File: config.mk
export PLATFORM = ihp-sg13g2
export DESIGN_NAME = lc3_controller
export DESIGN_NICKNAME = d
export VERILOG_FILES = /design/src/rtl/lc3_ctrl_pkg.sv /design/src/rtl/lc3_hazard_detect.sv /design/src/rtl/lc3_controller.sv
export SDC_FILE = /design/constraint.sdc
export NUM_CORES = 1
export LEC_CHECK = 0
export BUFFER_PORTS_ARGS = -buffer_cell sg13g2_buf_1
export CAP_MARGIN = 20
export CELL_PAD_IN_SITES_DETAIL_PLACEMENT = 1
export CELL_PAD_IN_SITES_GLOBAL_PLACEMENT = 2
export CORE_UTILIZATION = 33
export DETAILED_ROUTE_END_ITERATION = 8
export PLACE_DENSITY_LB_ADDON = 0.1
export SYNTH_ARGS = -nofsm -noshare
export SYNTH_HDL_FRONTEND = slang
export SYNTH_SLANG_ARGS = --single-unit
File: constraint.sdc
create_clock -name clock -period 3 [get_ports clock]
set_input_delay 0.3 -clock clock [delete_from_list [all_inputs] [get_ports clock]]
set_output_delay 0.3 -clock clock [all_outputs]
set_load 0.05 [all_outputs]
File: src/rtl/lc3_ctrl_pkg.sv
// lc3_ctrl_pkg: opcodes, mem_state encoding and FSM states shared by the LC-3 controller
package lc3_ctrl_pkg;
  localparam logic [3:0] OP_BR  = 4'b0000;
  localparam logic [3:0] OP_ADD = 4'b0001;
  localparam logic [3:0] OP_LD  = 4'b0010;
  localparam logic [3:0] OP_ST  = 4'b0011;
  localparam logic [3:0] OP_AND = 4'b0101;
  localparam logic [3:0] OP_LDR = 4'b0110;
  localparam logic [3:0] OP_STR = 4'b0111;
  localparam logic [3:0] OP_NOT = 4'b1001;
  localparam logic [3:0] OP_LDI = 4'b1010;
  localparam logic [3:0] OP_STI = 4'b1011;
  localparam logic [3:0] OP_JMP = 4'b1100;
  localparam logic [3:0] OP_LEA = 4'b1110;
  localparam logic [1:0] MS_RD   = 2'd0;
  localparam logic [1:0] MS_IND  = 2'd1;
  localparam logic [1:0] MS_WR   = 2'd2;
  localparam logic [1:0] MS_IDLE = 2'd3;
  typedef enum logic [2:0] {IDLE, FILL, RUN, MEM_RD, MEM_IND, MEM_WR, FLUSH} state_e;
endpackage

File: src/rtl/lc3_hazard_detect.sv
// lc3_hazard_detect: RAW match of decode sources against the execute ALU result and the just-completed load
module lc3_hazard_detect
  import lc3_ctrl_pkg::*;
(
  input  logic [15:0] ir_i,
  input  logic [15:0] ir_exec_i,
  input  logic [2:0]  ld_dst_i,
  input  logic        ld_vld_i,
  output logic        alu_1_o,
  output logic        alu_2_o,
  output logic        mem_1_o,
  output logic        mem_2_o
);
  logic [3:0] op;
  logic rd_sr1, rd_sr2, x_alu, unused_bits;
  assign op = ir_i[15:12];
  assign rd_sr1 = op inside {OP_ADD, OP_AND, OP_NOT, OP_LDR, OP_STR, OP_JMP};
  assign rd_sr2 = (op == OP_ADD || op == OP_AND) && !ir_i[5];
  assign x_alu = ir_exec_i[15:12] inside {OP_ADD, OP_AND, OP_NOT, OP_LEA};
  assign alu_1_o = x_alu && rd_sr1 && ir_exec_i[11:9] == ir_i[8:6];
  assign alu_2_o = x_alu && rd_sr2 && ir_exec_i[11:9] == ir_i[2:0];
  // the ALU result is younger than the load, so it wins on a shared register
  assign mem_1_o = !alu_1_o && ld_vld_i && rd_sr1 && ld_dst_i == ir_i[8:6];
  assign mem_2_o = !alu_2_o && ld_vld_i && rd_sr2 && ld_dst_i == ir_i[2:0];
  assign unused_bits = ^{ir_i[11:9], ir_i[4:3], ir_exec_i[8:0]};
endmodule

File: src/rtl/lc3_controller.sv
// lc3_controller: LC-3 pipeline control FSM (stage enables, memory phases, branch flush, forwarding)
// Define LC3_CTRL_BYPASS_EN for operand forwarding; otherwise a RAW match stalls one cycle.
module lc3_controller
  import lc3_ctrl_pkg::*;
(
  input  logic        clock,
  input  logic        reset,
  input  logic        complete_instr,
  input  logic        complete_data,
  input  logic [15:0] IR,
  input  logic [15:0] IR_Exec,
  input  logic [2:0]  NZP,
  input  logic [2:0]  psr,
  output logic        enable_updatePC,
  output logic        enable_fetch,
  output logic        enable_decode,
  output logic        enable_execute,
  output logic        enable_writeback,
  output logic        br_taken,
  output logic        bypass_alu_1,
  output logic        bypass_alu_2,
  output logic        bypass_mem_1,
  output logic        bypass_mem_2,
  output logic [1:0]  mem_state
);
`ifdef LC3_CTRL_BYPASS_EN
  localparam logic BYP = 1'b1;
`else
  localparam logic BYP = 1'b0;
`endif
  state_e state_q;
  logic [1:0] cnt_q, ms_q;
  logic [4:0] en_q;
  logic [3:0] byp_q, haz, op_x;
  logic [2:0] ld_dst_q;
  logic br_q, ld_q, ld_done_q, stall_q, is_ld, is_ind, is_mem, taken, stall, unused_psr;
  assign op_x = IR_Exec[15:12];
  assign is_ld = op_x inside {OP_LD, OP_LDR, OP_LDI};
  assign is_ind = op_x inside {OP_LDI, OP_STI};
  assign is_mem = is_ld || op_x inside {OP_ST, OP_STR, OP_STI};
  assign taken = (op_x == OP_BR && |(NZP & IR_Exec[11:9])) || op_x == OP_JMP;
  // stall_q limits a RAW stall to one cycle while the producer drains to writeback
  assign stall = !BYP && |haz && !stall_q;
  assign unused_psr = ^psr;
  assign {enable_updatePC, enable_fetch, enable_decode, enable_execute, enable_writeback} = en_q;
  assign {bypass_alu_1, bypass_alu_2, bypass_mem_1, bypass_mem_2} = byp_q;
  assign br_taken = br_q;
  assign mem_state = ms_q;
  lc3_hazard_detect u_haz (
    .ir_i      (IR),
    .ir_exec_i (IR_Exec),
    .ld_dst_i  (ld_dst_q),
    .ld_vld_i  (ld_done_q),
    .alu_1_o   (haz[3]),
    .alu_2_o   (haz[2]),
    .mem_1_o   (haz[1]),
    .mem_2_o   (haz[0])
  );
  always_ff @(posedge clock or negedge reset) begin
    if (!reset) begin
      state_q   <= IDLE;
      cnt_q     <= '0;
      en_q      <= '0;
      byp_q     <= '0;
      br_q      <= 1'b0;
      ms_q      <= MS_IDLE;
      ld_q      <= 1'b0;
      ld_dst_q  <= '0;
      ld_done_q <= 1'b0;
      stall_q   <= 1'b0;
    end else begin
      br_q      <= 1'b0;
      byp_q     <= '0;
      ld_done_q <= 1'b0;
      stall_q   <= 1'b0;
      case (state_q)
        IDLE: if (complete_instr) begin
          state_q <= FILL;
          en_q    <= 5'b11000;
        end
        FILL: begin
          en_q[2] <= 1'b1;
          en_q[1] <= cnt_q != 2'd0;
          en_q[0] <= cnt_q == 2'd2;
          cnt_q   <= cnt_q == 2'd2 ? 2'd0 : cnt_q + 2'd1;
          if (cnt_q == 2'd2) state_q <= RUN;
        end
        RUN: begin
          en_q <= 5'b11111;
          ms_q <= MS_IDLE;
          if (is_mem) begin
            en_q     <= '0;
            state_q  <= is_ind ? MEM_IND : is_ld ? MEM_RD : MEM_WR;
            ms_q     <= is_ind ? MS_IND : is_ld ? MS_RD : MS_WR;
            ld_q     <= is_ld;
            ld_dst_q <= IR_Exec[11:9];
          end else if (taken) begin
            br_q    <= 1'b1;
            en_q    <= 5'b11001;
            state_q <= FLUSH;
          end else if (stall) begin
            stall_q <= 1'b1;
            en_q    <= 5'b00001;
          end else byp_q <= BYP ? haz : '0;
        end
        MEM_IND: if (complete_data) begin
          state_q <= ld_q ? MEM_RD : MEM_WR;
          ms_q    <= ld_q ? MS_RD : MS_WR;
        end
        MEM_RD: if (complete_data) begin
          state_q   <= RUN;
          en_q      <= 5'b11111;
          ms_q      <= MS_IDLE;
          ld_done_q <= 1'b1;
        end
        MEM_WR: if (complete_data) begin
          state_q <= RUN;
          en_q    <= 5'b11110;
          ms_q    <= MS_IDLE;
        end
        FLUSH: begin
          cnt_q <= cnt_q == 2'd0 ? 2'd1 : 2'd0;
          if (cnt_q != 2'd0) begin
            state_q <= RUN;
            en_q    <= 5'b11111;
          end
        end
        default: state_q <= IDLE;
      endcase
    end
  end
endmodule

Word-level counts from Yosys, hierarchy flattened
Cells that the tools add are included.
W data, S select, Z words.
Word-level totals
  input port bits: 42
  flip-flop bits (word level): 19
  output and inout bits: 12
  memories: 0
  latch bits: 0
  bits in read-only memories: 0
  memory bits (writable): 0
Operators by class
  div/mod/pow operators: 0
  eq/ne operators: 36
  bitwise logic cells: 1
  add/subtract/negate cells: 1
  shift-type cells: 0
  muxes and demuxes: 39
  $lt $le $gt $ge: 0
  reductions and logical operators: 41
  multipliers: 0
Operators with widths (number)
  $pmux W3 S6: 2
  $mux W5: 7
  $mux W3: 10
  $eq A4 B4 Y1 const B: 7
  $eq A4 B3 Y1 const B: 6
  $mux W2: 7
  $logic_and A1 B1 Y1: 13
  $eq A3 B3 Y1: 4
  $ne A2 B2 Y1 const B: 6
  $reduce_bool A6 Y1: 2
  $mux W1: 10
  $pmux W2 S5: 1
  $reduce_and A5 Y1: 2
  $eq A3 B3 Y1 const B: 3
  $reduce_bool A3 Y1: 3
  $eq A4 B1 Y1 const B: 2
  $eq A4 B2 Y1 const B: 2
  $eq A3 B2 Y1 const B: 2
  $pmux W2 S3: 1
  $reduce_and A6 Y1: 1
  $reduce_bool A2 Y1: 3
  $reduce_bool A5 Y1: 1
  $logic_not A1 Y1: 4
  $logic_not A4 Y1: 1
  other kinds (16): 18

Logic depth before layout (Yosys ltp)
Gate-level depths: netlist of run 1.
  word-level depth: 15
  gate-level depth with buffers: 7
  mapped depth without buffers: 6

Modules after synthesis
Synthesis of run 1 repeated with hierarchy kept, for this count alone.
Second synthesis, totals
  cell total of the unflattened synthesis: 165
  area, all modules: 2414.8 um^2
Modules (own cells, without submodules)
  lc3_controller: cells an instance 135, area each 2019.3 um^2, instances 1
  lc3_hazard_detect: cells an instance 30, area each 395.5 um^2, instances 1

Least setup slack after synthesis of run 1
No wires, ideal clock.
  path type: input -> register
  from: input port IR_Exec[14]
  to: register en_q[3]
  setup slack: 1.981 ns
  required time: 2.882 ns
  setup time: 0.118 ns
  arrival: 0.900 ns
  stages on the path: 6
  path buffers: 0
  cell sequence: nor2b_1 nor4_2 a21o_1 nor2_1 a221oi_1 a21o_1
On the way
  word-level cells in the longest chain between the ends: 14
  elaborated cells between the ends (all ways): 36
  classes of those cells: 11 x eq/ne; 4 x mux; 21 x reduce/logical
RTL lines
  start, declared: RTL line lc3_controller.sv:11  | input logic [15:0] IR_Exec,
  $eq A4 B1 Y1, or another cell as far along: RTL line lc3_hazard_detect.sv:19  | assign x_alu = ir_exec_i[15:12] inside {OP_ADD, OP_AND, OP_NOT, OP_LEA};
  $reduce_bool A4 Y1: RTL line lc3_hazard_detect.sv:19
  $logic_and A1 B1 Y1 (on tied branches) (2 in a row): RTL line lc3_hazard_detect.sv:21, lc3_hazard_detect.sv:20
  $logic_not A1 Y1 (on tied branches): RTL line lc3_hazard_detect.sv:24, lc3_hazard_detect.sv:23
  $logic_and A1 B1 Y1 (on tied branches) (3 in a row): RTL line lc3_hazard_detect.sv:24, lc3_hazard_detect.sv:23
  $reduce_or A4 Y1: RTL line lc3_controller.sv:43  | assign stall = !BYP && |haz && !stall_q;
  $logic_and A1 B1 Y1: RTL line lc3_controller.sv:43
  $mux W5: RTL line lc3_controller.sv:101  | end else if (stall) begin
  $mux W5: RTL line lc3_controller.sv:97  | end else if (taken) begin
  $mux W5 (*): RTL line lc3_controller.sv:91  | if (is_mem) begin
  $pmux W2 S5 (*): RTL line lc3_controller.sv:76  | case (state_q)
  end signal, assigned: RTL line lc3_controller.sv:92  | en_q <= '0;
  end signal, assigned: RTL line lc3_controller.sv:99  | en_q <= 5'b11001;
  end signal, assigned: RTL line lc3_controller.sv:103  | en_q <= 5'b00001;
  end, declared: RTL line lc3_controller.sv:33  | logic [4:0] en_q;
Mark *: on every way between the ends. The rest lies on a longest branch, timed or not.
A chain may end at the register's enable or synchronous reset.

Worst setup path after layout of run 1
  from: register state_q[2]
  to: register en_q[3]
On the way
  word-level cells in the longest chain between the ends: 3
  elaborated cells between the ends (all ways): 12
  classes of those cells: 8 x eq/ne; 1 x mux; 3 x reduce/logical
RTL lines
  start, declared: RTL line lc3_controller.sv:31  | state_e state_q;
  start signal, assigned: RTL line lc3_controller.sv:93  | state_q <= is_ind ? MEM_IND : is_ld ? MEM_RD : MEM_WR;
  start signal, assigned: RTL line lc3_controller.sv:107  | state_q <= ld_q ? MEM_RD : MEM_WR;
  $eq A3 B3 Y1, or another cell as far along: RTL line lc3_controller.sv:76
  $reduce_bool A5 Y1 (no line) / $ne A2 B2 Y1 (equally long branches)
  $reduce_and A5 Y1 (no line)
  end signal, assigned: RTL line lc3_controller.sv:79  | en_q <= 5'b11000;
  end signal, assigned: RTL line lc3_controller.sv:89  | en_q <= 5'b11111;
  end signal, assigned: RTL line lc3_controller.sv:92
Parallel ways exist; a longest one is shown, timed or not.

==> flow_metrics.py, run 1 <==
metrics = {
    "floorplan": {
        "coreArea_sq_um": 7300,
        "fp.dieW_um": 123,
        "rows": 22,
        "io_pins": 54,
        "start_util_pct": 35.1,
        "tap_cells": 0,
        "die_h_um": 123,
        "die_area_sq_um": 15200,
    },
    "final_layout": {
        "diodes": 0,
        "drive_gt1_share_pct": 8.44,
        "num-nets-final": 267,
        "fin_util_pct": 39.6,
        "nFillCells": 564,
        "areaGrowthSynthToFinish_pct": 12.8,
    },
    "clocking": {
        "cts_hold_buf": 0,
        "clk_latency_ps": 190,
        "cts.repair.resized": 0,
        "root_buffer": "buf_4",
        "postCtsSetupBuffers": 0,
        "cts_buffer_depth": 2,
        "numCtsBuffers": 5,
        "clkSinkCount": 18,
        "cts_tree": "built",
        "clkSlewWorstSetupHoldPaths_ps": 40,
        "ctsHtreeMaxLevel": 2,
    },
    "sta": {
        "drv_fanout": 0,
        "worst_pin_slew_ps": 313,
        "fin_tns_setup_ps": 0,
        "fin_crit_sh_pct": 46.8,
        "period_minus_slack_ps": 1400,
        "timing.fmax_ghz": 0.713,
        "skew_ps": 5.28,
        "hold_slack_ps": 309,
        "relSlewSlack_pct": 87.5,
        "slew_violations": 0,
        "rsz0062_at_grt": "false",
        "setup_viol": 0,
        "hold_viol_final": 0,
    },
    "critical_path": {
        "critPathKind": "register to register",
        "cp_data_arrival_time_ps": 1480,
        "r2r-start": "state_q[2]$_DFFE_PN0P_",
        "endpoint_kind": "register",
        "r2r-end": "en_q[3]$_DFFE_PN0P_",
        "reg2reg_slack_ps": 1600,
        "r2r_cells": 7,
        "path_max_fanout": 8,
        "cp_data_required_time_ps": 3080,
        "start_kind": "register",
    },
    "placed_design": {
        "hpwlAfterDp_mm": 5.02,
        "gp_congestion": 0.488,
        "io_buffers": 32,
    },
    "power": {
        "power.switching_mw": 0.474,
        "p_leak_nw": 261,
        "clkPwrFrac_pct": 10.2,
        "switching_share_pct": 38.9,
        "irDropWorstVdd_mv": 3.11,
        "power_density_nw_per_um2": 421,
        "pwr-share-seq_pct": 43.8,
        "power_frac_comb_pct": 46.0,
        "intPower_mw": 0.744,
    },
    "yosys": {
        "syn_avg_cell_area_sq_um": 13.9,
        "synth-simple-area-share_pct": 29.0,
        "synthMuxAreaShare_pct": 4.25,
        "ys_warn_count": 1,
        "syn_inst": 184,
        "synthXorXnorAreaFrac_pct": 6.79,
        "synth_ff_type": "dfrbpq_1",
        "synth_comb_area_leader": "simple AND/OR/NAND/NOR gates",
        "synth_compound_area_share_pct": 19.5,
        "synth_area_sq_um": 2560,
        "synth-seq-cells": 18,
        "seq_area_frac_synth_pct": 34.4,
        "synth_cell_types": 33,
    },
    "routing": {
        "wl_mm": 6.17,
        "detail_route.wl_per_cell_um": 27.4,
        "drc_errors": 0,
        "vias_per_cell": 6.31,
        "firstDrtPassIters": 4,
        "drt-initial-drc-count": 84,
        "vias": 1420,
        "postRouteAntennaNets": 0,
    },
    "global_route": {
        "track_usage_pct": 5.79,
        "grt_pass1_wl_mm": 9.95,
        "grtUsagemetal3_pct": 9.37,
        "grt_antenna_before_repair": 0,
        "grt.overflow.total": 0,
        "grt_pass1_vias": 1529,
        "gr-usage-metal2_pct": 14.4,
        "grt_use_metal4_pct": 0,
        "busiest_layer": "Metal2",
        "grt_max_degree": 9,
    },
    "min_path": {
        "hold_path_class": "register to register",
        "whs_path_depth": 2,
        "whs_endpoint": "ld_q$_DFFE_PN0P_",
        "hold_start": "ld_q$_DFFE_PN0P_",
    },
    "outcome": {
        "status": "complete, no violations",
    },
    "run": {
        "maxCapViolations": 0,
    },
}
[metal layers]
layer	routed length (um)	share of wire, %
Metal3	2870	46
Metal2	3240	52
Metal4	67	1.1
Metal5	0	0
[placed cells by master, fill, tap and decap left out]
cell	netlist	final
buf_1	9	41
a21oi_2	2	2
o21ai_1	16	16
nor2b_2	1	1
nand3_1	8	8
nor2_1	17	17
inv_1	6	8
a21oi_1	14	14
nor4_2	3	3
a22oi_1	4	4
buf_4	0	5
xnor2_1	6	6
nor4_1	1	1
nand2_1	16	16
tielo	1	4
a221oi_1	2	2
and3_1	1	1
nor3_1	10	10
nand4_1	4	4
inv_2	1	1
mux2_1	6	6
and2_1	2	2
nand2_2	3	3
nand2b_1	3	3
or3_1	1	1
a21o_1	10	10
and4_1	1	1
inv_4	3	3
nor3_2	1	1
nor2b_1	4	4
xor2_1	6	6
nand3b_1	3	3
dfrbpq_1	18	18
[sequential cells by signal, indices dropped and copies added, names as in the netlist]
name / count
br_taken: 1
cnt_q: 2
en_q: 4
ld_done_q: 1
ld_dst_q: 3
ld_q: 1
mem_state: 2
stall_q: 1
state_q: 3
[worst max-delay path, stage by stage (launching register included)]
cell,delay (ps)
dfrbpq_1,250
buf_1,220
buf_1,200
buf_1,170
a21o_1,100
nand4_1,140
a221oi_1,130
a21o_1,100
[cells by family after synthesis]
kind of cell	after synthesis
compound gates	48
buf+inv	20
flops	18
mux	6
other cells	1
simple gates	79
xor+xnor	12
[cell usage after synthesis (3+ instances only)]
library cell   n  area share (%)
inv_4          3             1.3
mux2_1         6             4.2
nor2b_1        4             1.4
xnor2_1        6             3.4
o21ai_1       16             5.7
nand2b_1       3             1.1
nand3b_1       3             1.5
nand3_1        8             2.8
nor4_2         3             2.5
xor2_1         6             3.4
nor3_1        10             3.5
nor2_1        17             4.8
buf_1          9             2.5
a22oi_1        4             1.7
nand4_1        4             1.7
inv_1          6             1.3
dfrbpq_1      18              34
a21oi_1       14             5.0
a21o_1        10             5.0
nand2_2        3             1.3
nand2_1       16             4.5
[cell type report]
class | instances | area, sq um | share of cell area, %
clock buffer | 5 | 72.6 | 2.51
clock inverter | 2 | 10.9 | 0.376
sequential | 18 | 882 | 30.5
multi-input combinational | 145 | 1530 | 52.8
inverter | 10 | 72.6 | 2.51
tie | 4 | 29.0 | 1.00
timing repair buffer | 41 | 298 | 10.3
[power by group through the flow]
stage                     logic, mW  clock network, mW  registers [mW]
final                         0.561              0.124           0.534
after global routing          0.622              0.139           0.544
after CTS                     0.563              0.128           0.535
after detailed placement      0.561                  0           0.538
after global placement        0.552                  0           0.535
after floorplan               0.389                  0           0.561
[metrics by stage]
stage	cell area, sq um	setup slack (ps)	instances	total power, mW
6_report	2890	1600	225	1.22
5_1_grt	2890	1500	225	1.30
4_1_cts	2890	1580	225	1.23
3_5_place_dp	2810	1530	218	1.10
3_3_place_gp	2810	1570	218	1.09
2_1_floorplan	2590	1980	187	0.950
[worst max-delay path by stage]
stage / from / slack [ps] / cells past startpoint / end
detailed placement: IR_Exec[13] / 1530 / 7 / state_q[2]$_DFFE_PN0P_
global route: state_q[2]$_DFFE_PN0P_ / 1500 / 7 / en_q[3]$_DFFE_PN0P_
finish: state_q[2]$_DFFE_PN0P_ / 1600 / 7 / en_q[3]$_DFFE_PN0P_
global placement: IR_Exec[13] / 1570 / 7 / state_q[2]$_DFFE_PN0P_
CTS: state_q[2]$_DFFE_PN0P_ / 1580 / 7 / en_q[3]$_DFFE_PN0P_
floorplan: IR_Exec[14] / 1980 / 6 / en_q[3]$_DFFE_PN0P_
Power figures use the tool's default switching activity.
==> run 2: changes to the inputs <==
Settings changed: ABC_AREA set to 1, CORE_UTILIZATION 33 to 29.
Clock period 3 ns to 1.5 ns, I/O delays scaled along.
==> flow_metrics.py, run 2 <==
metrics = {
    "placed_design": {
        "io_buffers": 32,
        "hpwlAfterDp_mm": 4.16,
        "gp_congestion": 0.462,
    },
    "critical_path": {
        "cp_slowest_stage_delay_ps": 250,
        "r2r_cells": 9,
        "reg2reg_slack_ps": 380,
        "r2r-start": "state_q[2]$_DFFE_PN0P_",
        "crit_slowest_cell": "dfrbpq_1",
        "crit_path_cell_trace": "inv_4 -> nand3_1 -> nand2_2 -> nand2_2 -> nand3_1 -> nand2b_2 -> nand2_2 -> o21ai_1 -> o21ai_1",
        "path_delay_family": "simple AND/OR/NAND/NOR gates",
        "start_kind": "register",
        "endpoint_kind": "register",
        "path_max_fanout": 4,
        "critPathKind": "register to register",
        "r2r-end": "en_q[0]$_DFFE_PN0P_",
        "cp_data_arrival_time_ps": 1180,
        "cp_data_required_time_ps": 1560,
        "crit_buf_inv": 1,
        "path_common_cell": "nand2_2",
    },
    "global_route": {
        "grt_max_degree": 8,
        "grt.overflow.total": 0,
        "grt_pass1_wl_mm": 7.91,
        "grt_pass1_vias": 1277,
        "track_usage_pct": 4.64,
        "grt_antenna_before_repair": 0,
    },
    "sta": {
        "hold_viol_final": 0,
        "timing.fmax_ghz": 0.893,
        "period_minus_slack_ps": 1120,
        "skew_ps": 6.13,
        "worst_pin_slew_ps": 223,
        "rsz0062_at_grt": "false",
        "fin_tns_setup_ps": 0,
        "drv_fanout": 0,
        "setup_viol": 0,
        "slew_violations": 0,
        "relSlewSlack_pct": 91.1,
        "fin_crit_sh_pct": 74.6,
    },
    "routing": {
        "metal2_length_mm": 2.93,
        "vias": 1131,
        "wl_metal3_mm": 1.86,
        "drt-initial-drc-count": 31,
        "detail_route.wl_per_cell_um": 22.4,
        "firstDrtPassIters": 4,
        "drc_errors": 0,
        "wl_mm": 4.82,
        "route.metal4.wl_um": 30,
        "vias_per_cell": 5.26,
        "postRouteAntennaNets": 0,
    },
    "clocking": {
        "ctsHtreeMaxLevel": 2,
        "root_buffer": "buf_4",
        "numCtsBuffers": 5,
        "postCtsSetupBuffers": 0,
        "clkSlewWorstSetupHoldPaths_ps": 40,
        "cts_buffer_depth": 2,
        "clkSinkCount": 18,
        "clk_latency_ps": 190,
        "cts_hold_buf": 0,
        "cts_tree": "built",
        "cts.repair.resized": 0,
    },
    "min_path": {
        "hold_start": "complete_data",
        "whs_path_depth": 3,
        "hold_path_class": "input pin to register",
        "whs_endpoint": "ld_done_q$_DFF_PN0_",
    },
    "final_layout": {
        "final_cell_mix": "nand2_1 (43), buf_1 (34), nor2_1 (22), inv_1 (19), dfrbpq_1 (18)",
        "fin_util_pct": 33.8,
        "num-nets-final": 257,
        "reg_top3": "en_q x4, ld_dst_q x3, state_q x3",
        "largest_register_ffs": 4,
        "drive_gt1_share_pct": 10.2,
        "regMostFlops": "en_q",
        "areaGrowthSynthToFinish_pct": 13.9,
        "final_common_cell": "nand2_1",
        "diodes": 0,
    },
    "floorplan": {
        "die_area_sq_um": 15200,
        "coreArea_sq_um": 7640,
        "tap_cells": 0,
        "die_h_um": 123,
        "fp.dieW_um": 123,
        "start_util_pct": 29.7,
        "rows": 23,
        "io_pins": 54,
    },
    "yosys": {
        "synth.most_common_cell": "nand2_1",
        "seq_area_frac_synth_pct": 38.9,
        "synth_cell_types": 24,
        "syn_avg_cell_area_sq_um": 12.9,
        "synth_area_sq_um": 2260,
        "synth_common_cells": "nand2_1 (43), nor2_1 (22), dfrbpq_1 (18)",
        "synth.area.top_cells": "dfrbpq_1 (39%), nand2_1 (14%), nor2_1 (7.1%), xor2_1 (5.1%), o21ai_1 (4.8%)",
        "yosysTopAreaCell": "dfrbpq_1",
        "synth_ff_type": "dfrbpq_1",
        "synth-seq-cells": 18,
        "synth_top_area_share_pct": 38.9,
        "ys_warn_count": 1,
        "syn_inst": 176,
    },
    "power": {
        "power_density_nw_per_um2": 840,
        "p_leak_nw": 301,
        "irDropWorstVdd_mv": 3.98,
    },
    "outcome": {
        "status": "complete, no violations",
    },
    "run": {
        "maxCapViolations": 0,
    },
}
[run 2: changes by cell type in the layout (fill, tap and decap cells not counted), sizes merged, moves of 4 or more]
cell / previous run / this run
a21o: 10 / 0
nor2b: 5 / 1
nand2: 19 / 48
inv: 12 / 24
a21oi: 16 / 9
nor3: 11 / 4
nand4: 4 / 0
buf: 46 / 39
o21ai: 16 / 12
nor2: 17 / 27
[run 2: logic make-up after synthesis]
| family | Yosys count | share of synthesized area, % |
|---|---|---|
| AOI/OAI and AO/OA | 22 | 8.89 |
| xor gates and xnor gates | 12 | 7.69 |
| buffers and inverters | 27 | 7.61 |
| DFF | 18 | 38.9 |
| muxes | 3 | 2.40 |
| other | 1 | 0.321 |
| and+or+nand+nor | 93 | 34.1 |
[run 2: layout make-up]
class,instances,area (sq um)
clock buffer,5,72.6
clock inverter,2,10.9
fill,599,5060
inverter,22,136
multi-input combinational,130,1200
sequential,18,882
tie,4,29.0
timing repair buffer,34,247
[run 2: worst register-to-register path: cells and delay by family (launching register included)]
kind,cells,stage delay (ps)
compound gates,2,120
buf+inv,1,50
flops,1,250
simple gates,6,590
[run 2: report_power, final]
group          switching, mW  internal, mW
clock network          0.116         0.126
logic                  0.593         0.303
registers             0.0969         0.931
total                  0.806          1.36
[run 2: worst max-delay path by stage]
stage / from / end / cells past startpoint
2_1_floorplan: state_q[2]$_DFFE_PN0P_ / en_q[1]$_DFFE_PN0P_ / 9
3_3_place_gp: state_q[2]$_DFFE_PN0P_ / en_q[1]$_DFFE_PN0P_ / 9
3_5_place_dp: state_q[2]$_DFFE_PN0P_ / mem_state[1]$_DFFE_PN1P_ / 9
4_1_cts: state_q[2]$_DFFE_PN0P_ / mem_state[1]$_DFFE_PN1P_ / 9
5_1_grt: state_q[0]$_DFFE_PN0P_ / state_q[1]$_DFFE_PN0P_ / 9
6_report: state_q[2]$_DFFE_PN0P_ / en_q[0]$_DFFE_PN0P_ / 9
[run 2: stage by stage]
stage               cells  hold WS (ps)  setup WS (ps)  area (sq um)  total power, mW
finish                215           174            380          2580             2.17
CTS                   215           167            368          2580             2.20
global placement      208           292            408          2500             1.92
detailed placement    208           295            383          2500             1.95
floorplan             179           247            544          2290             1.72
global route          215           188            261          2580             2.33
[run 2: metal layers]
layer   up-vias  GRT usage, %  part of all wire, %
Metal2      487          13.0                   61
Metal3        4          6.45                   39
Metal4        0             0                 0.62
Metal5        -             0                    0
Metal1      640             -                    -
==> run 3: changes to the inputs <==
Clock period 1.5 ns to 1.2 ns, I/O delays scaled along.
==> flow_metrics.py, run 3 (synthesized netlist as in run 2, its figures left out) <==
metrics = {
    "outcome": {
        "status": "complete, no violations",
    },
    "power": {
        "intPower_mw": 1.74,
        "irDropWorstVdd_mv": 5.50,
        "power.switching_mw": 1.01,
        "pwr-share-seq_pct": 47.0,
        "p_leak_nw": 296,
        "power_frac_comb_pct": 42.1,
        "clkPwrFrac_pct": 10.9,
        "power_density_nw_per_um2": 1040,
        "switching_share_pct": 36.8,
    },
    "sta": {
        "hold_viol_final": 0,
        "period_minus_slack_ps": 1080,
        "slew_violations": 0,
        "skew_ps": 3.55,
        "timing.fmax_ghz": 0.930,
        "rsz0062_at_grt": "false",
        "drv_fanout": 0,
        "worst_pin_slew_ps": 227,
        "fin_tns_setup_ps": 0,
        "hold_slack_ps": 151,
        "setup_viol": 0,
        "fin_crit_sh_pct": 89.6,
        "relSlewSlack_pct": 91.0,
    },
    "critical_path": {
        "r2r-start": "state_q[2]$_DFFE_PN0P_",
        "cp_data_arrival_time_ps": 1140,
        "crit_buf_inv": 1,
        "cp_slowest_stage_delay_ps": 220,
        "r2r-end": "en_q[2]$_DFFE_PN0P_",
        "start_kind": "register",
        "crit_path_cell_trace": "inv_4 -> nand3_1 -> nand2_2 -> nand2_2 -> nand3_1 -> nand2b_2 -> nand2_2 -> nor2_1 -> a21oi_1",
        "r2r_cells": 9,
        "endpoint_kind": "register",
        "crit_slowest_cell": "dfrbpq_2",
        "path_delay_family": "simple AND/OR/NAND/NOR gates",
        "critPathKind": "register to register",
        "cp_data_required_time_ps": 1260,
        "reg2reg_slack_ps": 120,
        "path_max_fanout": 4,
        "path_common_cell": "nand2_2",
    },
    "clocking": {
        "cts_buffer_depth": 2,
        "clkSlewWorstSetupHoldPaths_ps": 40,
        "clk_latency_ps": 190,
        "clkSinkCount": 18,
        "root_buffer": "buf_4",
        "cts_tree": "built",
        "numCtsBuffers": 5,
        "ctsHtreeMaxLevel": 2,
    },
    "global_route": {
        "grt_max_degree": 8,
        "track_usage_pct": 4.57,
        "grt.overflow.total": 0,
        "grt_pass1_vias": 1250,
        "grt_antenna_before_repair": 0,
        "grt_pass1_wl_mm": 7.74,
    },
    "min_path": {
        "whs_path_depth": 3,
        "hold_start": "complete_data",
        "hold_path_class": "input pin to register",
        "whs_endpoint": "ld_done_q$_DFF_PN0_",
    },
    "floorplan": {
        "io_pins": 54,
        "die_area_sq_um": 15200,
        "rows": 23,
        "die_h_um": 123,
        "tap_cells": 0,
        "fp.dieW_um": 123,
        "start_util_pct": 29.7,
        "coreArea_sq_um": 7640,
    },
    "placed_design": {
        "hpwlAfterDp_mm": 4.12,
        "io_buffers": 32,
        "gp_congestion": 0.462,
    },
    "final_layout": {
        "reg_top3": "en_q x4, ld_dst_q x3, state_q x3",
        "nFillCells": 601,
        "final_common_cell": "nand2_1",
        "multi_input_area_sq_um": 1210,
        "areaGrowthSynthToFinish_pct": 17.0,
        "drive_gt1_share_pct": 12.2,
        "final_cell_mix": "nand2_1 (42), buf_1 (39), nor2_1 (22), inv_1 (19), dfrbpq_1 (15)",
        "diodes": 0,
        "regMostFlops": "en_q",
        "largest_register_ffs": 4,
        "ff_latch_area_sq_um": 887,
        "num-nets-final": 263,
    },
    "routing": {
        "firstDrtPassIters": 3,
        "detail_route.wl_per_cell_um": 21.9,
        "vias_per_cell": 5.15,
        "vias": 1138,
        "drc_errors": 0,
        "drt-initial-drc-count": 40,
        "wl_mm": 4.84,
        "postRouteAntennaNets": 0,
    },
    "run": {
        "maxCapViolations": 0,
    },
}
[run 3: stage by stage]
stage,instance area [sq um],total power [mW],cells,utilization [%],setup slack (ps)
3_3_place_gp,2510,2.41,210,32.9,109
4_1_cts,2590,2.75,217,34.0,56.6
3_5_place_dp,2510,2.44,210,32.9,92.5
2_1_floorplan,2290,2.15,179,-,244
6_report,2650,2.75,221,34.7,124
5_1_grt,2650,2.97,221,34.7,10.7
[run 3: tightest hold or removal path, stage by stage]
cell and delay, ps:
buf_1 70, inv_1 60, nor2_1 50
[run 3: cell type report]
type / instances / area share, %
Timing Repair Buffer: 40 / 11.6
Inverter: 22 / 5.14
Tie cell: 4 / 1.10
Sequential cell: 18 / 33.5
Clock inverter: 2 / 0.411
Clock buffer: 5 / 2.74
Multi-Input combinational cell: 130 / 45.5
[run 3: how the worst max path moves through the flow]
| stage | from | endpoint | cells past startpoint |
|---|---|---|---|
| 2_1_floorplan | state_q[2]$_DFFE_PN0P_ | en_q[1]$_DFFE_PN0P_ | 9 |
| 3_3_place_gp | state_q[2]$_DFFE_PN0P_ | en_q[1]$_DFFE_PN0P_ | 9 |
| 3_5_place_dp | state_q[2]$_DFFE_PN0P_ | state_q[0]$_DFFE_PN0P_ | 9 |
| 4_1_cts | state_q[2]$_DFFE_PN0P_ | en_q[2]$_DFFE_PN0P_ | 9 |
| 5_1_grt | state_q[0]$_DFFE_PN0P_ | en_q[2]$_DFFE_PN0P_ | 9 |
| 6_report | state_q[2]$_DFFE_PN0P_ | en_q[2]$_DFFE_PN0P_ | 9 |
[run 3: power groups by stage]
stage | clock network [mW] | logic, mW | registers (mW)
CTS | 0.311 | 1.15 | 1.29
finish | 0.301 | 1.16 | 1.29
global placement | 0 | 1.12 | 1.29
detailed placement | 0 | 1.14 | 1.30
global route | 0.341 | 1.31 | 1.32
floorplan | 0 | 0.768 | 1.38
[run 3: metal layers]
metal / track usage, % / share of wire, % / vias up / wire length (um)
Metal1: - / - / 649 / -
Metal2: 12.7 / 61 / 487 / 2960
Metal3: 6.40 / 39 / 2 / 1870
Metal4: 0 / 0.23 / 0 / 11
Metal5: 0 / 0 / - / 0
[run 3: repair_timing]
action / CTS / global route
hold buffers: 0 / 0
setup buffers: 0 / 4
gates resized for setup: 0 / 4
endpoints found under the setup margin: 0 / 8
